### src/rtl/msg_scroll_driver_pkg.sv
// Shared character codes and types for the message scroll driver.
// Codes match the str_to_7seg decoder table.
package msg_scroll_driver_pkg;

  localparam int CHAR_W = 5;

  typedef logic [CHAR_W-1:0] char_t;

  localparam char_t CHAR_0     = 5'd0;
  localparam char_t CHAR_9     = 5'd9;
  localparam char_t CHAR_A     = 5'd10;
  localparam char_t CHAR_SPACE = 5'd27;
  localparam char_t CHAR_BLANK = 5'd28;

endpackage

### src/rtl/msg_scroll_driver_tick_gen.sv
// Free-running divider: counts while en, emits a 1-cycle tick
// on the last count and returns to zero.
module tick_gen #(
  parameter int DIV = 2
) (
  input  logic clk,
  input  logic rst,
  input  logic en,
  output logic tick
);

  localparam int CW = $clog2(DIV);

  logic [CW-1:0] cnt;

  assign tick = en && (cnt == CW'(DIV - 1));

  always_ff @(posedge clk or posedge rst) begin
    if (rst) begin
      cnt <= '0;
    end else if (en) begin
      cnt <= tick ? '0 : cnt + 1'b1;
    end
  end

endmodule

### src/rtl/msg_scroll_driver.sv
// Message buffer with multiplexed digit scan and left scroll,
// feeding character codes to the 7-segment decoder.
module msg_scroll_driver
  import msg_scroll_driver_pkg::*;
#(
  parameter int DIGITS     = 4,
  parameter int MSG_LEN    = 16,
  parameter int SCAN_DIV   = 50000,
  parameter int SCROLL_DIV = 25000000
) (
  input  logic                       clk,
  input  logic                       rst,
  input  logic                       en,
  input  logic                       wr_en,
  input  logic [$clog2(MSG_LEN)-1:0] wr_addr,
  input  logic [CHAR_W-1:0]          wr_char,
  output logic [CHAR_W-1:0]          char_code,
  output logic [DIGITS-1:0]          digit_sel,
  output logic [$clog2(MSG_LEN)-1:0] scroll_pos,
  output logic                       wrap
);

  localparam int AW = $clog2(MSG_LEN);
  localparam int IW = $clog2(DIGITS);
  localparam logic [AW:0] LEN = (AW+1)'(MSG_LEN);

  char_t          msg_buf [MSG_LEN];
  logic           scan_tick;
  logic           scroll_tick;
  logic [IW-1:0]  digit_idx;
  logic [IW-1:0]  idx_nx;
  logic [AW-1:0]  pos_nx;
  logic [DIGITS-1:0] sel_nx;
  logic [AW:0]    sum;
  logic [AW-1:0]  rd_idx;
  logic           wr_ok;

  tick_gen #(.DIV(SCAN_DIV)) u_scan (
    .clk  (clk),
    .rst  (rst),
    .en   (1'b1),
    .tick (scan_tick)
  );

  tick_gen #(.DIV(SCROLL_DIV)) u_scroll (
    .clk  (clk),
    .rst  (rst),
    .en   (en),
    .tick (scroll_tick)
  );

  // Read index uses the post-edge digit and scroll position
  always_comb begin
    idx_nx = digit_idx;
    pos_nx = scroll_pos;
    sel_nx = digit_sel;
    if (scan_tick) begin
      idx_nx = (digit_idx == IW'(DIGITS - 1)) ? '0 : digit_idx + 1'b1;
      sel_nx = {digit_sel[DIGITS-2:0], digit_sel[DIGITS-1]};
    end
    if (scroll_tick) begin
      pos_nx = (scroll_pos == AW'(MSG_LEN - 1)) ? '0 : scroll_pos + 1'b1;
    end
    sum    = {1'b0, pos_nx} + (AW+1)'(idx_nx);
    rd_idx = AW'((sum >= LEN) ? sum - LEN : sum);
    wr_ok  = wr_en && ({1'b0, wr_addr} < LEN);
  end

  always_ff @(posedge clk or posedge rst) begin
    if (rst) begin
      digit_idx  <= '0;
      digit_sel  <= DIGITS'(1);
      scroll_pos <= '0;
      wrap       <= 1'b0;
      char_code  <= CHAR_SPACE;
    end else begin
      digit_idx  <= idx_nx;
      digit_sel  <= sel_nx;
      scroll_pos <= pos_nx;
      wrap       <= scroll_tick && (pos_nx == '0);
      char_code  <= msg_buf[rd_idx];
    end
  end

  always_ff @(posedge clk or posedge rst) begin
    if (rst) begin
      for (int i = 0; i < MSG_LEN; i++) begin
        msg_buf[i] <= CHAR_SPACE;
      end
    end else if (wr_ok) begin
      msg_buf[wr_addr] <= wr_char;
    end
  end

endmodule
### config.mk
export PLATFORM = asap7
export DESIGN_NAME = msg_scroll_driver
export DESIGN_NICKNAME = d
export VERILOG_FILES = /design/src/rtl/msg_scroll_driver_pkg.sv /design/src/rtl/msg_scroll_driver_tick_gen.sv /design/src/rtl/msg_scroll_driver.sv
export SDC_FILE = /design/constraint.sdc
export NUM_CORES = 1
export LEC_CHECK = 0
export ABC_AREA = 1
export BUFFER_PORTS_ARGS = -buffer_cell BUFx4_ASAP7_75t_R
export CORE_MARGIN = 0.75
export CORE_UTILIZATION = 40
export CORNER = BC
export DETAILED_ROUTE_END_ITERATION = 12
export GPL_TIMING_DRIVEN = 0
export HOLD_SLACK_MARGIN = 12.0
export PLACE_DENSITY = 0.64
export REMOVE_ABC_BUFFERS = 1
export SYNTH_ARGS = -nofsm -noshare
export SYNTH_HDL_FRONTEND = slang
export SYNTH_SLANG_ARGS = --single-unit
### constraint.sdc
# times in ps, capacitances in fF
create_clock -name clk -period 770 [get_ports clk]
set_input_delay 115.5 -clock clk [delete_from_list [all_inputs] [get_ports clk]]
set_output_delay 115.5 -clock clk [all_outputs]
set_load 5 [all_outputs]
### asap7_excerpts/config.mk
# Some lines of asap7/config.mk
# The design's config.mk overrides what is set with ?=.
export DONT_USE_CELLS          = *x1p*_ASAP7* *xp*_ASAP7*
export DONT_USE_CELLS          += SDF* ICG*
export MIN_ROUTING_LAYER       ?= M2
export MIN_CLK_ROUTING_LAYER   ?= M4
export MAX_ROUTING_LAYER       ?= M7
### asap7_excerpts/tech.lef
# Some lines of asap7/lef/asap7_tech_1x_201209.lef
LAYER M2
  TYPE ROUTING ;
  DIRECTION HORIZONTAL ;
  WIDTH 0.018 ;
  PITCH 0.045 0.036 ;
END M2
LAYER M3
  TYPE ROUTING ;
  DIRECTION VERTICAL ;
  PITCH 0.036 ;
  WIDTH 0.018 ;
END M3
LAYER M4
  TYPE ROUTING ;
  DIRECTION HORIZONTAL ;
  PITCH 0.048 ;
  WIDTH 0.024 ;
END M4
LAYER M5
  TYPE ROUTING ;
  DIRECTION VERTICAL ;
  PITCH 0.048 ;
  WIDTH 0.024 ;
END M5
LAYER M6
  TYPE ROUTING ;
  DIRECTION HORIZONTAL ;
  PITCH 0.064 ;
  WIDTH 0.032 ;
END M6
LAYER M7
  TYPE ROUTING ;
  DIRECTION VERTICAL ;
  PITCH 0.064 ;
  WIDTH 0.032 ;
  TYPE ROUTING ;
  DIRECTION VERTICAL ;
END M7
# Some lines of asap7/lef/asap7sc7p5t_28_R_1x_220121a.lef
SITE asap7sc7p5t
  CLASS CORE ;
  SIZE 0.054 BY 0.270 ;
END asap7sc7p5t
### asap7_excerpts/setRC.tcl
# Some lines of asap7/setRC.tcl
# kohm/um and fF/um, for estimates until the routed wires are extracted.
set_layer_rc -layer M2 -resistance 4.62311E-02 -capacitance 1.84542E-01
set_layer_rc -layer M3 -resistance 3.63251E-02 -capacitance 1.53955E-01
set_layer_rc -layer M4 -resistance 2.03083E-02 -capacitance 1.89434E-01
set_layer_rc -layer M5 -resistance 1.93005E-02 -capacitance 1.71593E-01
set_layer_rc -layer M6 -resistance 1.18619E-02 -capacitance 1.76146E-01
set_layer_rc -layer M7 -resistance 1.25311E-02 -capacitance 1.47030E-01
set_wire_rc -signal -resistance 3.23151E-02 -capacitance 1.73323E-01
set_wire_rc -clock -resistance 5.13971E-02 -capacitance 1.44549E-01
### asap7_excerpts/cells.lib
/* An excerpt, not the whole library; the values are those that the flow read. Cells: for some kinds
   of gate, the type with the most instances after synthesis (run 1). Some cells of the worst setup
   path after layout (run 1) are included. Some of that path's arcs have their delay table, in full.
   Where several tables fit an arc's edges, the slowest sets its delay; tables that set no delay on
   this path are left out. All files have the units and conditions of the first. Other cells,
   attributes and tables are omitted. */
/* asap7/lib/NLDM/asap7sc7p5t_AO_RVT_FF_nldm_211120.lib.gz */
library (asap7sc7p5t_AO_RVT_FF_nldm_211120) {
  delay_model : table_lookup;
  capacitive_load_unit (1,ff);
  leakage_power_unit : "1pW";
  time_unit : "1ps";
  voltage_unit : "1V";
  input_threshold_pct_fall : 50;
  input_threshold_pct_rise : 50;
  nom_temperature : 0;
  nom_voltage : 0.77;
  output_threshold_pct_fall : 50;
  output_threshold_pct_rise : 50;
  slew_lower_threshold_pct_fall : 10;
  slew_lower_threshold_pct_rise : 10;
  slew_upper_threshold_pct_fall : 90;
  slew_upper_threshold_pct_rise : 90;
  operating_conditions (PVT_0P77V_0C) {
    process : 1;
    temperature : 0;
    voltage : 0.77;
  }
  cell (AOI21x1_ASAP7_75t_R) {
    area : 0.11664;
    leakage_power () {
      value : 80.7926;
    }
    pin (Y) {
      direction : output;
      function : "(!A1 * !B) + (!A2 * !B)";
    }
    pin (A1) {
      direction : input;
      capacitance : 1.23979;
    }
    pin (A2) {
      direction : input;
      capacitance : 1.08977;
    }
    pin (B) {
      direction : input;
      capacitance : 1.24162;
    }
  }
}
/* asap7/lib/NLDM/asap7sc7p5t_OA_RVT_FF_nldm_211120.lib.gz */
library (asap7sc7p5t_OA_RVT_FF_nldm_211120) {
  lu_table_template (delay_template_7x7_x1) {
    variable_1 : input_net_transition;
    variable_2 : total_output_net_capacitance;
  }
  cell (OAI21x1_ASAP7_75t_R) {
    area : 0.11664;
    pin (Y) {
      direction : output;
      function : "(!A1 * !A2) + (!B)";
      timing () {
        related_pin : "B";
        timing_sense : negative_unate;
        timing_type : combinational;
        when : "(!A1 * A2)";
        cell_fall (delay_template_7x7_x1) {
          index_1 ("5, 10, 20, 40, 80, 160, 320");
          index_2 ("0.72, 1.44, 2.88, 5.76, 11.52, 23.04, 46.08");
          values ( \
            "6.41503, 7.94793, 10.8912, 16.7177, 28.2227, 51.147, 97.0031", \
            "7.78411, 9.36725, 12.2977, 18.1639, 29.6751, 52.5956, 98.4508", \
            "9.66994, 11.7389, 15.2334, 21.1872, 32.652, 55.5896, 101.466", \
            "12.1052, 14.8063, 19.3571, 26.8192, 38.8282, 61.7045, 107.501", \
            "15.1958, 18.5703, 24.6103, 34.2527, 49.8587, 74.4561, 119.809", \
            "19.0765, 23.6156, 31.3625, 44.044, 64.2325, 95.8091, 145.462", \
            "23.9002, 29.6323, 39.6863, 56.1053, 82.5741, 124.173, 187.561" \
          );
        }
      }
    }
    pin (A1) {
      direction : input;
      capacitance : 1.23921;
    }
    pin (A2) {
      direction : input;
      capacitance : 1.07892;
    }
    pin (B) {
      direction : input;
      capacitance : 1.37889;
    }
  }
}
/* asap7/lib/NLDM/asap7sc7p5t_SIMPLE_RVT_FF_nldm_211120.lib.gz */
library (asap7sc7p5t_SIMPLE_RVT_FF_nldm_250407) {
  lu_table_template (delay_template_7x7) {
    variable_1 : input_net_transition;
    variable_2 : total_output_net_capacitance;
  }
  cell (FAx1_ASAP7_75t_R) {
    area : 0.20412;
    pin (CON) {
      direction : output;
      function : "(!A * !B) + (!A * !CI) + (!B * !CI)";
    }
    pin (SN) {
      direction : output;
      function : "(A * B * !CI) + (A * !B * CI) + (!A * B * CI) + (!A * !B * !CI)";
      timing () {
        related_pin : "CI";
        timing_sense : non_unate;
        timing_type : combinational;
        cell_fall (delay_template_7x7) {
          index_1 ("5, 10, 20, 40, 80, 160, 320");
          index_2 ("0.72, 1.44, 2.88, 5.76, 11.52, 23.04, 46.08");
          values ( \
            "26.2513, 35.3848, 53.402, 89.0951, 160.297, 302.656, 587.313", \
            "27.638, 36.8233, 54.9027, 90.6886, 161.961, 304.28, 588.675", \
            "30.5261, 39.8049, 57.9584, 93.8075, 165.103, 307.413, 591.867", \
            "35.7476, 45.6047, 64.1416, 100.149, 171.524, 313.858, 598.42", \
            "43.4081, 54.8763, 75.4232, 112.767, 184.471, 326.955, 611.678", \
            "54.2142, 67.8727, 92.079, 134.595, 209.984, 353.174, 637.708", \
            "69.7499, 86.1384, 115.123, 165.58, 252.409, 404.132, 690.442" \
          );
        }
      }
    }
    pin (A) {
      direction : input;
      capacitance : 2.04328;
    }
    pin (B) {
      direction : input;
      capacitance : 2.24198;
    }
    pin (CI) {
      direction : input;
      capacitance : 1.65129;
    }
  }
  cell (NAND3x1_ASAP7_75t_R) {
    area : 0.16038;
    pin (Y) {
      direction : output;
      function : "(!A) + (!B) + (!C)";
      timing () {
        related_pin : "B";
        timing_sense : negative_unate;
        timing_type : combinational;
        cell_rise (delay_template_7x7) {
          index_1 ("5, 10, 20, 40, 80, 160, 320");
          index_2 ("0.72, 1.44, 2.88, 5.76, 11.52, 23.04, 46.08");
          values ( \
            "9.29711, 11.3301, 15.2673, 22.9821, 38.251, 68.6799, 129.47", \
            "10.8462, 12.8956, 16.8746, 24.6439, 39.953, 70.4034, 131.218", \
            "13.9325, 16.2046, 20.2144, 28.0145, 43.3992, 73.892, 134.72", \
            "18.5257, 21.4435, 26.4983, 34.9429, 50.3349, 80.8865, 141.761", \
            "25.4199, 29.159, 35.8244, 46.7316, 64.3232, 94.9931, 155.924", \
            "36.1234, 40.9878, 49.5205, 63.8325, 86.8604, 122.878, 184.334", \
            "53.5015, 59.7318, 70.8707, 89.6296, 119.432, 167.035, 240.148" \
          );
        }
      }
    }
    pin (A) {
      direction : input;
      capacitance : 1.42068;
    }
    pin (B) {
      direction : input;
      capacitance : 1.38196;
    }
    pin (C) {
      direction : input;
      capacitance : 1.33341;
    }
  }
  cell (NOR2x1_ASAP7_75t_R) {
    area : 0.08748;
    cell_leakage_power : 45.8729;
    leakage_power () {
      value : 45.8729;
    }
    pin (Y) {
      direction : output;
      function : "(!A * !B)";
    }
    pin (A) {
      direction : input;
      capacitance : 1.08944;
    }
    pin (B) {
      direction : input;
      capacitance : 1.10419;
    }
  }
}
/* asap7/lib/NLDM/asap7sc7p5t_SEQ_RVT_FF_nldm_220123.lib */
library (asap7sc7p5t_SEQ_RVT_FF_nldm_220123) {
  cell (DFFASRHQNx1_ASAP7_75t_R) {
    area : 0.37908;
    leakage_power () {
      value : 190.671;
    }
    pin (QN) {
      direction : output;
      function : "IQN";
    }
    pin (CLK) {
      direction : input;
      capacitance : 0.503152;
    }
    pin (D) {
      direction : input;
      capacitance : 0.623429;
    }
    pin (RESETN) {
      direction : input;
      capacitance : 0.802909;
    }
    pin (SETN) {
      direction : input;
      capacitance : 1.16446;
    }
    ff (IQN,IQNN) {
      clear : "!SETN";
      clocked_on : "CLK";
      next_state : "!D";
      preset : "!RESETN";
    }
  }
}
Word level (Yosys, flattened, before mapping) --
Cells that the tools add are included.
Storage, ports and cells: word-level logic and storage cells 56, output and inout bits 14, bits of input ports 13, flip-flop bits (word level) 137
Cells by class: reduce and logical (&&, ||, !) cells 4, muxes and demuxes 13, bitwise operators 2, magnitude comparators 4, add/sub/neg operators 6, eq/ne operators 4
Operator list (count):
- 80-bit bitwise mux | 1
- 25-bit by 1-bit adder with 25-bit output, second input constant | 1
- 25-bit == test, second input constant | 1
- 25-bit two-way mux | 1
- 5-bit binary-select mux with 4-bit select | 1
- 5-bit demux with 4-bit select | 1
- 16-bit by 1-bit adder with 16-bit output, second input constant | 1
- 16-bit == test, second input constant | 1
- 16-bit two-way mux | 1
- 5-bit >= comparator, second input constant | 3
- 5-bit two-way mux | 3
- 4-bit two-way mux | 3
- 4-bit NOT with 5-bit output | 2
- 4-bit by 2-bit adder with 5-bit output | 1
- 5-bit by 1-bit < comparator with 1-bit output, second input constant | 1
- 4-bit by 1-bit adder with 4-bit output, second input constant | 1
- 4-bit == test, second input constant | 1
- 4-bit zero test | 1
- 2-bit two-way mux | 2
- 4-bit by 1-bit subtractor with 4-bit output, second input constant | 1
- 1-bit logical AND | 3
- 2-bit by 1-bit adder with 2-bit output, second input constant | 1
- 2-bit == test, second input constant | 1

Logic depth before layout (Yosys ltp) --
Gate-level depths: netlist (run 1).
word-level depth 10, gate-level depth with buffers 16, gate-level depth less buffers 14

Cells and area by module --
Synthesis (run 1) repeated with hierarchy kept, for this count alone.
Unflattened totals: cell total of the unflattened synthesis 857, area total of the unflattened synthesis 124.324 um^2
Modules (own cells, without submodules):
- msg_scroll_driver | cells each 534, seq. area each 36.392 um^2, instances 1, area an instance 79.301 um^2
- tick_gen at u_scroll | cells each 205, seq. area each 9.477 um^2, instances 1, area an instance 27.571 um^2
- tick_gen at u_scan | cells each 118, seq. area each 6.065 um^2, instances 1, area an instance 17.452 um^2

Worst setup path before layout (run 1) --
No wires, ideal clock.
path kind input to register, start input port en, end register char_code[0], path slack 379.7 ps, setup time 15.0 ps, required time 755.0 ps, stages 15, arrival 375.3 ps, path buffers 3, cells stage by stage BUFx6f -> NAND2x2 -> NOR2x1 -> NAND3x1 -> NOR3x1 -> XOR2x2 -> INVx1 -> FAx1 -> BUFx2 -> INVx1 -> BUFx2 -> OAI21x1 -> AOI21x1 -> OAI21x1 -> NAND2x2
Between the ends: word-level cells in the longest chain between the ends 9, elaborated cells between the ends (all ways) 10, classes of those cells add/sub (2); order compare (1); mux (5); bitwise (1); reduce/logical (1)
RTL lines:
- start: declaration | RTL line msg_scroll_driver.sv:13 | input logic en,
- 1-bit logical AND * | RTL line msg_scroll_driver_tick_gen.sv:16 | assign tick = en && (cnt == CW'(DIV - 1));
- 4-bit two-way mux * | RTL line msg_scroll_driver.sv:61 | if (scroll_tick) begin
- net pos_nx[1] | RTL line msg_scroll_driver.sv:32 | logic [AW-1:0] pos_nx;
- 4-bit by 2-bit adder with 5-bit output * | RTL line msg_scroll_driver.sv:64 | sum = {1'b0, pos_nx} + (AW+1)'(idx_nx);
- 4-bit by 1-bit subtractor with 4-bit output / 5-bit >= comparator (equally long branches) | RTL line msg_scroll_driver.sv:65 | rd_idx = AW'((sum >= LEN) ? sum - LEN : sum);
- 4-bit two-way mux * | RTL line msg_scroll_driver.sv:65
- 4-bit NOT with 5-bit output (not written as such) * | RTL line msg_scroll_driver.sv:81 | char_code <= msg_buf[rd_idx];
- 5-bit binary-select mux with 4-bit select * | RTL line msg_scroll_driver.sv:81
- 5-bit two-way mux (not written as such) * (2 in a row) | RTL line msg_scroll_driver.sv:81
- end signal: assignment | RTL line msg_scroll_driver.sv:81
- end: declaration | RTL line msg_scroll_driver.sv:17 | output logic [CHAR_W-1:0] char_code,
The timed path passes the listed nets; every way through them passes the cells marked *. The select of a mux whose other input is x is not followed. A chain may end at the register's enable or synchronous reset.

Final worst setup path (run 1) --
start input port en, end register char_code[2]
Between the ends: word-level cells in the longest chain between the ends 9, elaborated cells between the ends (all ways) 10, classes of those cells add/sub (2); order compare (1); mux (5); bitwise (1); reduce/logical (1)
RTL lines (RTL line):
- 1-bit logical AND * | msg_scroll_driver_tick_gen.sv:16
- 4-bit two-way mux * | msg_scroll_driver.sv:61
- 4-bit by 2-bit adder with 5-bit output * | msg_scroll_driver.sv:64
- 4-bit by 1-bit subtractor with 4-bit output / 5-bit >= comparator (equally long branches) | msg_scroll_driver.sv:65
- 4-bit two-way mux * | msg_scroll_driver.sv:65
- 4-bit NOT with 5-bit output (not written as such) * | msg_scroll_driver.sv:81
- 5-bit binary-select mux with 4-bit select * | msg_scroll_driver.sv:81
- 5-bit two-way mux (not written as such) * (2 in a row) | msg_scroll_driver.sv:81
Mark *: on every way between the ends. The rest lies on a longest branch, timed or not. The select of a mux whose other input is x is not followed.

The excerpt's cells in the synthesized netlist (run 1) --
Cells by type:
- DFFASRHQNx1 | count 137, area 51.934 um^2
- NOR2x1 | count 125, area 10.935 um^2
- AOI21x1 | count 104, area 12.131 um^2
- OAI21x1 | count 57, area 6.648 um^2
- NAND3x1 | count 6, area 0.962 um^2
- FAx1 | count 1, area 0.204 um^2
- types not in the excerpt (27) | count 378, area 33.869 um^2
- all cells | count 808, area 116.684 um^2

Cell delays on the worst setup path of the routed design (run 1) --
Loads are pin plus wire capacitance. Wire resistance can move a delay away from a plain table lookup.
Launch: path kind input to register, arrival at the input port 115.5 ps
Arc by arc:
- BUFx4 | arc A to Y, transitions fall to fall, wire delay to the input 0.0 ps, slew at the input 0.1 ps, load capacitance 11.17 fF, arc delay 22.9 ps, arrival at the output 138.5 ps
- NAND2x2 | arc A to Y, transitions fall to rise, wire delay to the input 2.8 ps, slew at the input 22.6 ps, load capacitance 2.26 fF, arc delay 14.2 ps, arrival at the output 155.4 ps
- NOR2x1 | arc A to Y, transitions rise to fall, wire delay to the input 0.1 ps, slew at the input 15.1 ps, load capacitance 1.41 fF, arc delay 11.6 ps, arrival at the output 167.1 ps
- NAND3x1 | arc B to Y, transitions fall to rise, wire delay to the input 0.1 ps, slew at the input 12.9 ps, load capacitance 4.07 fF, arc delay 20.8 ps, arrival at the output 188.0 ps
- OAI21x1 | arc A1 to Y, transitions rise to fall, wire delay to the input 0.5 ps, slew at the input 35.1 ps, load capacitance 6.91 fF, arc delay 23.7 ps, arrival at the output 212.2 ps
- NAND3x2 | arc C to Y, transitions fall to rise, wire delay to the input 0.6 ps, slew at the input 40.9 ps, load capacitance 56.13 fF, arc delay 91.9 ps, arrival at the output 304.7 ps
- FAx1 | arc CI to SN, transitions rise to fall, wire delay to the input 4.6 ps, slew at the input 196.2 ps, load capacitance 6.19 fF, arc delay 144.7 ps, arrival at the output 454.0 ps
- BUFx6f | arc A to Y, transitions fall to fall, wire delay to the input 0.2 ps, slew at the input 133.6 ps, load capacitance 7.35 fF, arc delay 35.5 ps, arrival at the output 489.8 ps
- INVx1 | arc A to Y, transitions fall to rise, wire delay to the input 0.7 ps, slew at the input 14.0 ps, load capacitance 33.82 fF, arc delay 91.7 ps, arrival at the output 582.1 ps
- OAI21x1 | arc B to Y, transitions rise to fall, wire delay to the input 5.8 ps, slew at the input 215.7 ps, load capacitance 1.63 fF, arc delay 26.8 ps, arrival at the output 614.7 ps
- AOI21x1 | arc A1 to Y, transitions fall to rise, wire delay to the input 0.2 ps, slew at the input 38.3 ps, load capacitance 1.83 fF, arc delay 15.6 ps, arrival at the output 630.5 ps
- OAI21x1 | arc A1 to Y, transitions rise to fall, wire delay to the input 0.3 ps, slew at the input 25.1 ps, load capacitance 3.28 fF, arc delay 14.0 ps, arrival at the output 644.9 ps
- NAND2x2 | arc A to Y, transitions fall to rise, wire delay to the input 1.1 ps, slew at the input 27.6 ps, load capacitance 1.05 fF, arc delay 13.0 ps, arrival at the output 659.0 ps
End of the path: arrival 659.1 ps, required time 814.9 ps, path slack 155.8 ps

==> reports/results.txt, run 1 <==
status: finished, final reports clean
syn avg cell area: 0.1444 um^2
largest net degree at the start of global routing: 42
Lkg Pwr: 0.06673 uW
Cell Chain, Critical Path: BUFx4 -> NAND2x2 -> NOR2x1 -> NAND3x1 -> OAI21x1 -> NAND3x2 -> FAx1 -> BUFx6f -> INVx1 -> OAI21x1 -> AOI21x1 -> OAI21x1 -> NAND2x2
Commonest cells post-synth: DFFASRHQNx1 (137), NOR2x1 (125), AOI21x1 (104)
Worst setup EP type: flip-flop
Mapped Cells: 808
Die Footprint: 345.2 um^2
routability congestion estimate: 0.5269
WL/cell: 1.995 um
Layout fillers: 1,456
count of cell types in the netlist: 33
Synth top area share: 0.4451
Initial DRT Pass Iterations: 2
slowest CP cell: FAx1
Final Instance Area: 134.4 um^2
Yosys warnings: 1
DIE WIDTH: 18.58 um
DRC Markers: 0
IO Pins: 27
Final HPWL DP: 1516 um
CP Launch Type: input port
leading area contributor after synthesis: DFFASRHQNx1
Layout Nets: 972
Hold Path Class: reg2reg
ant diodes: 0
cells resized by post-CTS repair: 0
R2R depth: 13
most common cell in the synthesized netlist: DFFASRHQNx1
Slew Viols, Final: 0
port bufs: 26
worst vdd rail ir drop: 1819 uV
post-layout minimum cycle time: 614.2 ps
pwr dens: 5865 mW/mm^2
core area: 290.3 um^2
Max-Slew Margin vs Limit: 0.3244
Post-DRT Antenna Nets: 0
Area Growth Syn to Fin: 15.21%
H-tree depth: 4
Worst Hold Depth: 0
Max FO, Critical Path: 41
DRT iter0 DRCs: 137
setup tns final: 0 ps
Die Y-Extent: 18.58 um
Worst Tran Pin Value: 216.2 ps
arrival time worst endpoint: 659 ps
Root Driver: BUFx4
CTS tree: done
Total GRT Usage: 0.08187
Worst EP required: 815 ps
vias per cell: 6.919
Crit path largest cell delay: 145 ps
FMAX: 1628 MHz
clk sinks: 137
Min Hold Slack: 39.42 ps
RSZ-0062 raised after global routing: false
ys async rst share: 1.000
flop-to-flop setup slack: 159 ps
Top FF cell, synth: DFFASRHQNx1
DRT M2 WL: 927 um
clock tree buffer depth: 2
hold_buf cts: 0
Clk pin slew, worst setup/hold paths: 12 ps
Placed Cells: 1,065
Final Hold Viols: 0
vias: 7,590
post-CTS setup buffer count: 0
CTS buffer count: 17
share of cells above drive strength 1: 0.1596
M4 WL: 136 um
critical path class: in2reg
final setup fails: 0
Most Frequent Cell on Critical Path: OAI21x1
Post-Layout Cell Count: 1,097
row count: 63
top post-synthesis cells by area: DFFASRHQNx1 (45%), AOI21x1 (10%), NOR2x1 (9.4%), AO21x1 (6.9%), OAI21x1 (5.7%)
Clock Latency Late Sink: 63 ps
M3 wire len: 1097 um
first-pass GRT wire length: 3584 um
post-synthesis sequential area ratio: 0.4451
final WL: 2189 um
starting density of the core: 0.4020
Synth Cell Area: 116.7 um^2
Max Cap Viol: 0
Placed Area: 128.5 um^2
total grt overflow: 0
highest metal used: M5
flops & latches, synth: 137
worst clock skew: 4.287 ps
number of global-route vias before repair: 6,909
Final period util: 0.7977
worst max-delay path: cells and delay by family:
kind	cells	cell delay, ps
buffers and inverters	3	150
adder cells (fa/ha/maj)	1	145
AND/OR/NAND/NOR	5	151
AO/OA/AOI/OAI	4	80
layout by cell type, fill, tap and decap left out, types with 4 or more instances in the layout:
| cell type | synthesis | routed |
|---|---|---|
| DFFASRHQNx1 | 137 | 137 |
| AND4x1 | 5 | 5 |
| NAND3x1 | 6 | 5 |
| NOR2x1 | 125 | 125 |
| NOR2x2 | 10 | 10 |
| AND5x1 | 4 | 4 |
| INVx1 | 65 | 64 |
| NAND2x2 | 12 | 12 |
| XNOR2x2 | 4 | 4 |
| TIEHIx1 | 1 | 137 |
| OA21x2 | 7 | 7 |
| AND3x1 | 43 | 43 |
| BUFx4 | 0 | 27 |
| INVx3 | 2 | 4 |
| AND2x2 | 10 | 10 |
| NAND2x1 | 32 | 32 |
| CKINVDCx5p33 | 0 | 4 |
| INVx5 | 1 | 5 |
| INVx2 | 9 | 9 |
| INVx4 | 0 | 4 |
| OAI21x1 | 57 | 57 |
| AO21x1 | 92 | 92 |
| BUFx16f | 0 | 5 |
| AOI21x1 | 104 | 104 |
| BUFx10 | 0 | 18 |
| XOR2x2 | 21 | 21 |
metrics by stage:
stage / utilization / power, uW / setup WS (ps)
floorplan: - / 493.0 / -160.5
global placement: 0.4310 / 517.9 / -367.4
detailed placement: 0.4428 / 516.6 / 98.06
CTS: 0.4631 / 792.1 / 158.9
global route: 0.4631 / 813.8 / 138.2
finish: 0.4631 / 788.4 / 155.8
final timing paths:
check / start / endpoint
worst min register to register: u_scan.cnt[0] / u_scan.cnt[0]
worst min-delay path: u_scan.cnt[0] / u_scan.cnt[0]
worst max-delay path: en / char_code[2]
min in group asynchronous: rst / digit_sel[3]
max in group asynchronous: rst / msg_buf[41]
worst max register to register: u_scroll.cnt[18] / char_code[2]
cell families after synthesis:
| group | count (synthesis) | synth area share |
|---|---|---|
| other | 1 | 0.0003749 |
| AND/OR/NAND/NOR | 256 | 0.2117 |
| AO/OA/AOI/OAI | 265 | 0.2428 |
| adder cells (fa/ha/maj) | 1 | 0.001749 |
| buffers and inverters | 123 | 0.06398 |
| flip-flops | 137 | 0.4451 |
| XOR/XNOR | 25 | 0.03436 |
metal layers:
layer / up-vias / GRT usage
M6: 0 / 0
M5: 0 / 0.01621
M3: 317 / 0.1636
M1: 2826 / -
M7: - / 0
M4: 22 / 0.01837
M2: 4425 / 0.2026
sequential cells by signal, summed over array words and instances, names as in the netlist:
name	flops
u_scroll.cnt	25
wrap	1
digit_sel	4
char_code	5
msg_buf	80
digit_idx	2
u_scan.cnt	16
scroll_pos	4
power breakdown:
group / internal (uW) / switching (uW)
Sequential: 288 / 49.4
Clock: 149 / 127
Combinational: 87.0 / 87.5
Total: 525 / 264
area by class of cell:
cell class              instances  area [um^2]  share of cell area
clock inverters                13        2.114             0.01573
flip-flops and latches        137        51.93              0.3863
clock buffers                  19        3.776             0.02809
well taps                     126        3.674             0.02733
tie cells                     137        5.992             0.04458
inverters                      77        3.645             0.02711
repair buffers                 41        5.919             0.04403
multi-input cells             547        57.37              0.4268
(Power assumes the default switching activity.)
==> inputs of run 2 (changes only) <==
PLACE_DENSITY = 0.66   (was 0.64)
clock period = 564 ps   (was 770 ps; I/O delays follow)
==> reports/results.txt, run 2 (same netlist as run 1, synthesis figures left out) <==
Storage cell area: 51.93 um^2 (unchanged)
worst clock skew: 4.695 ps (+0.4080 ps)
Final HPWL DP: 1500 um (-1.1%)
Worst setup EP type: flip-flop
Hold Path Class: reg2reg
first-pass GRT wire length: 3523 um (-1.7%)
RSZ-0062 raised after global routing: false
Most Frequent Cell on Critical Path: OAI21x1
final setup fails: 0 (unchanged)
Final period util: 0.8049
Lkg Pwr: 0.06675 uW (about the same)
core area: 290.3 um^2 (unchanged)
total grt overflow: 0 (unchanged)
Worst EP required: 611 ps (-203 ps)
IO Pins: 27 (unchanged)
ant diodes: 0 (unchanged)
starting density of the core: 0.4020 (unchanged)
Root Driver: BUFx4
flop-to-flop setup slack: 110 ps (-49 ps)
share of cells above drive strength 1: 0.1607 (+0.001030)
Crit path largest cell delay: 93 ps (-51 ps)
vias: 7,569 (-0.28%)
critical path class: reg2reg
total power: 1066 uW (+35%)
WP buf/inv: 2 (-1)
Layout Nets: 973 (+0.10%)
Crit path max-delay family: simple AND/OR/NAND/NOR gates
CTS tree: done
multi-input logic area: 57.37 um^2 (unchanged)
status: finished, final reports clean
Final Hold Viols: 0 (unchanged)
Cell Chain, Critical Path: NOR2x2 -> NAND2x1 -> NOR2x1 -> NAND2x1 -> OAI21x1 -> NAND3x2 -> FAx1 -> BUFx3 -> INVx2 -> OAI21x1 -> AOI21x1 -> OAI21x1 -> NAND2x2
final WL: 2141 um (-2.2%)
M4 WL: 159 um (+17%)
DRT M2 WL: 890 um (-4.0%)
H-tree depth: 4 (unchanged)
Final Instance Area: 133.5 um^2 (-0.66%)
hold_buf cts: 0 (unchanged)
WL/cell: 1.952 um (-2.2%)
register with the most flip-flops: msg_buf
CP Launch Type: flip-flop
CTS buffer count: 17 (unchanged)
arrival time worst endpoint: 501 ps (-158 ps)
Max Cap Viol: 0 (unchanged)
Slew Viols, Final: 0 (unchanged)
Worst Tran Pin Value: 195.4 ps (-20.80 ps)
Layout fillers: 1,456 (unchanged)
DIE WIDTH: 18.58 um (unchanged)
post-layout minimum cycle time: 454.0 ps
max reg flops: 80 (unchanged)
Clock Latency Late Sink: 63 ps (about the same)
Die Y-Extent: 18.58 um (unchanged)
pre-CTS setup slack: -102.2 ps (-200.2 ps)
Total GRT Usage: 0.07976 (-0.002109)
port bufs: 26 (unchanged)
worst setup margin: 110.0 ps (-45.75 ps)
number of global-route vias before repair: 6,899 (-0.14%)
Max FO, Critical Path: 41 (unchanged)
Post-DRT Antenna Nets: 0 (unchanged)
M3 wire len: 1066 um (-2.8%)
Clk pin slew, worst setup/hold paths: 12 ps (about the same)
largest net degree at the start of global routing: 53 (+26%)
DRC Markers: 0 (unchanged)
Max-Slew Margin vs Limit: 0.3894 (+0.06499)
clock tree buffer depth: 2 (unchanged)
FMAX: 2203 MHz
clk sinks: 137 (unchanged)
Initial DRT Pass Iterations: 2 (unchanged)
DRT iter0 DRCs: 128 (-6.6%)
slowest CP cell: NAND3x2
Regs by FF count: msg_buf: 80 flops, u_scroll.cnt: 25 flops, u_scan.cnt: 16 flops
Min Hold Slack: 39.83 ps (+0.4143 ps)
Placed Area: 128.4 um^2 (about the same)
most frequent cells in the layout: DFFASRHQNx1 (137), TIEHIx1 (137), NOR2x1 (125)
Area Growth Syn to Fin: 14.44%
worst vdd rail ir drop: 3022 uV (+66%)
Die Footprint: 345.2 um^2 (unchanged)
row count: 63 (unchanged)
routability congestion estimate: 0.5494 (+4.3%)
vias per cell: 6.900 (-0.28%)
pwr dens: 7983 mW/mm^2 (+36%)
-- run 2: changes by cell type in the layout (fill, tap and decap cells not counted) --
cell / delta
INVx5: -2
BUFx4f: +2
INVx3: +6
INVx2: +1
BUFx10: +1
CKINVDCx5p33: -4
BUFx3: +1
INVx4: -3
BUFx12: +1
INVx1: -1
BUFx12f: -1
BUFx6f: -3
BUFx8: +2
-- run 2: layout make-up --
class	count	area share
Multi-Input combinational cell	547	0.4296
Sequential cell	137	0.3889
Tie cell	137	0.04487
Timing Repair Buffer	42	0.04476
Clock buffer	21	0.03090
Tap cell	126	0.02751
Inverter	77	0.02740
Clock inverter	10	0.006005
-- run 2: final timing paths --
kind	start	endpoint	depth (start not counted)
setup reg to reg	u_scroll.cnt[18]	char_code[3]	13
min in group asynchronous	rst	msg_buf[22]	2
max in group asynchronous	rst	msg_buf[44]	4
setup / recovery	u_scroll.cnt[18]	char_code[3]	13
hold / removal	u_scan.cnt[0]	u_scan.cnt[0]	0
hold reg to reg	u_scan.cnt[0]	u_scan.cnt[0]	0
-- run 2: what timing repair did --
item                       in CTS  in global routing
setup endpoints to repair       5                  0
hold endpoints to repair        0                  0
setup buffers                   2                  0
gates resized for setup         1                  0
-- run 2: report_power, final --
group / internal (uW) / switching, uW
sequential: 394 / 67.6
combinational: 119 / 119
clock: 213 / 154
total: 725 / 341
-- run 2: through the flow --
step / utilization / std cells / setup TNS, ps
finish: 0.4601 / 1097 / 0
global route: 0.4601 / 1097 / 0
CTS: 0.4601 / 1097 / 0
detailed placement: 0.4424 / 1064 / -499.1
global placement: 0.4310 / 1050 / -7557
floorplan: - / 898 / -1678
-- run 2: layer usage --
| metal | part of all wire | GRT usage |
|---|---|---|
| M4 | 0.074 | 0.01860 |
| M5 | 0.012 | 0.01430 |
| M2 | 0.42 | 0.2009 |
| M7 | 0 | 0 |
| M6 | 0 | 0 |
| M3 | 0.50 | 0.1570 |
==> inputs of run 3 (changes only) <==
clock period = 390 ps   (was 564 ps; I/O delays follow)
==> reports/results.txt, run 3 (same netlist as run 1, synthesis figures left out) <==
Final Hold Viols: 0 (unchanged)
Clock Latency Late Sink: 63 ps (about the same)
Worst Tran Pin Value: 181.6 ps (-13.77 ps)
first-pass GRT wire length: 3575 um (+1.5%)
vias per cell: 6.967 (+0.98%)
critical path class: reg2reg
register with the most flip-flops: msg_buf
DRT M2 WL: 902 um (+1.3%)
port bufs: 26 (unchanged)
Final HPWL DP: 1500 um (unchanged)
Die Y-Extent: 18.58 um (unchanged)
M4 WL: 171 um (+7.5%)
largest net degree at the start of global routing: 53 (unchanged)
M3 wire len: 1095 um (+2.7%)
Max FO, Critical Path: 11 (-73%)
final core occ: 0.4618 (+0.001758)
DRC Markers: 0 (unchanged)
routability congestion estimate: 0.5494 (unchanged)
Regs by FF count: msg_buf: 80 flops, u_scroll.cnt: 25 flops, u_scan.cnt: 16 flops
core area: 290.3 um^2 (unchanged)
share of cells above drive strength 1: 0.1621 (+0.001392)
total grt overflow: 0 (unchanged)
hold_buf cts: 0 (unchanged)
clock tree buffer depth: 2 (unchanged)
flop-to-flop setup slack: 15 ps (-95 ps)
clk sinks: 137 (unchanged)
H-tree depth: 4 (unchanged)
worst vdd rail ir drop: 4373 uV (+45%)
number of global-route vias before repair: 6,933 (+0.49%)
Final period util: 0.9604 (+0.1555)
WP buf/inv: 3 (+1)
Post-DRT Antenna Nets: 0 (unchanged)
ant diodes: 0 (unchanged)
slowest CP cell: DFFASRHQNx1
arrival time worst endpoint: 422 ps (-79 ps)
final WL: 2194 um (+2.5%)
status: finished, final reports clean
Lkg Pwr: 0.06736 uW (+0.92%)
Layout Nets: 977 (+0.41%)
RSZ-0062 raised after global routing: false
final setup fails: 0 (unchanged)
Clk pin slew, worst setup/hold paths: 13 ps (about the same)
max reg flops: 80 (unchanged)
Slew Viols, Final: 0 (unchanged)
cell count along the critical path: 13 (unchanged)
Crit path largest cell delay: 60 ps (-34 ps)
WL/cell: 1.993 um (+2.1%)
worst clock skew: 4.682 ps (-0.01348 ps)
starting density of the core: 0.4020 (unchanged)
total power: 1542 uW (+45%)
Area Growth Syn to Fin: 14.88%
layer with the highest usage: M2
R2R depth: 13 (unchanged)
Layout fillers: 1,461 (+0.34%)
M2 Usage GRT: 0.2046 (+0.003659)
DIE WIDTH: 18.58 um (unchanged)
most frequent cells in the layout: DFFASRHQNx1 (137), TIEHIx1 (137), NOR2x1 (125)
CP Launch Type: flip-flop
post-layout minimum cycle time: 374.6 ps (-79.40 ps)
Root Driver: BUFx4
Placed Cells: 1,064 (unchanged)
Max-Slew Margin vs Limit: 0.4325 (+0.04304)
Hold Path Class: in2async
Total GRT Usage: 0.08138 (+0.001624)
pwr dens: 11,500 mW/mm^2 (+44%)
Post-Layout Cell Count: 1,101 (+0.36%)
Initial DRT Pass Iterations: 2 (unchanged)
Cell Chain, Critical Path: NOR2x2 -> INVx1 -> NOR2x1 -> NAND3x1 -> NOR3x1 -> XOR2x2 -> INVx1 -> FAx1 -> XOR2x2 -> INVx2 -> AOI21x1 -> OAI21x1 -> NAND2x2
Die Footprint: 345.2 um^2 (unchanged)
vias: 7,671 (+1.3%)
CTS tree: done
Crit path max-delay family: simple AND/OR/NAND/NOR gates
Worst EP required: 438 ps (-174 ps)
Max Cap Viol: 0 (unchanged)
row count: 63 (unchanged)
FMAX: 2670 MHz (+21%)
Worst setup EP type: flip-flop
CTS buffer count: 17 (unchanged)
IO Pins: 27 (unchanged)
DRT iter0 DRCs: 135 (+5.5%)
Min Hold Slack: 15.11 ps (-24.72 ps)
M4 usage: 0.01860 (unchanged)
global routing usage on M3: 0.1611 (+0.004058)
==> run 3: cell count changes in the layout (fill, tap and decap cells not counted) <==
cell / before / now
BUFx3: 2 / 4
INVx2: 10 / 9
NAND3x1: 5 / 7
INVx3: 10 / 11
==> run 3: cell type report <==
cell class	count	area [um^2]	share of cell area
tap	126	3.674	0.02741
multi-input combinational	549	57.69	0.4304
clock buffer	21	4.126	0.03078
sequential	137	51.93	0.3874
timing repair buffer	44	6.153	0.04590
tie	137	5.992	0.04470
inverter	77	3.674	0.02741
clock inverter	10	0.8019	0.005982
==> run 3: where the power goes <==
part	leakage, uW	internal, uW	switching [uW]
combinational	0.0472	172	173
clock	0.00446	308	223
sequential	0.0157	569	97.8
total	0.0674	1050	493
==> run 3: worst paths after layout <==
kind                                  start               end
setup / recovery           u_scroll.cnt[21]      char_code[3]
min in group clk                         en  u_scroll.cnt[21]
setup reg to reg           u_scroll.cnt[21]      char_code[3]
max in group asynchronous               rst       msg_buf[44]
hold / removal                          rst       msg_buf[22]
hold reg to reg               u_scan.cnt[0]     u_scan.cnt[0]
==> run 3: through the flow <==
| step | setup WS, ps | setup TNS (ps) | instance area (um^2) |
|---|---|---|---|
| after global placement | -676.5 | -23059 | 125.1 |
| after CTS | 2.563 | 0 | 133.9 |
| final | 15.43 | 0 | 134.0 |
| after detailed placement | -250.1 | -1239 | 128.4 |
| after global routing | 1.477 | 0 | 134.0 |
| after floorplan | -503.4 | -9609 | 118.8 |
==> run 3: timing repair <==
| item | CTS | global route |
|---|---|---|
| pin swaps | 2 | 1 |
| setup endpoints to repair | 5 | 5 |
| gates resized for setup | 2 | 0 |
| cloned | 2 | 0 |
| setup buffers | 2 | 2 |
| hold endpoints to repair | 0 | 0 |
==> run 3: per-layer routing <==
metal	share of wire	up-vias
M1	-	2839
M2	0.41	4449
M3	0.50	358
M4	0.078	25
M5	0.011	0
M6	0	0
M7	0	-
==> run 3: worst reg2reg max path: cells and delay by family (launching register included) <==
family | cells | stage delay, ps
compound gates | 2 | 37
fa+ha+maj | 1 | 24
xor+xnor | 2 | 85
buf+inv | 3 | 60
simple gates | 5 | 95
flops | 1 | 60
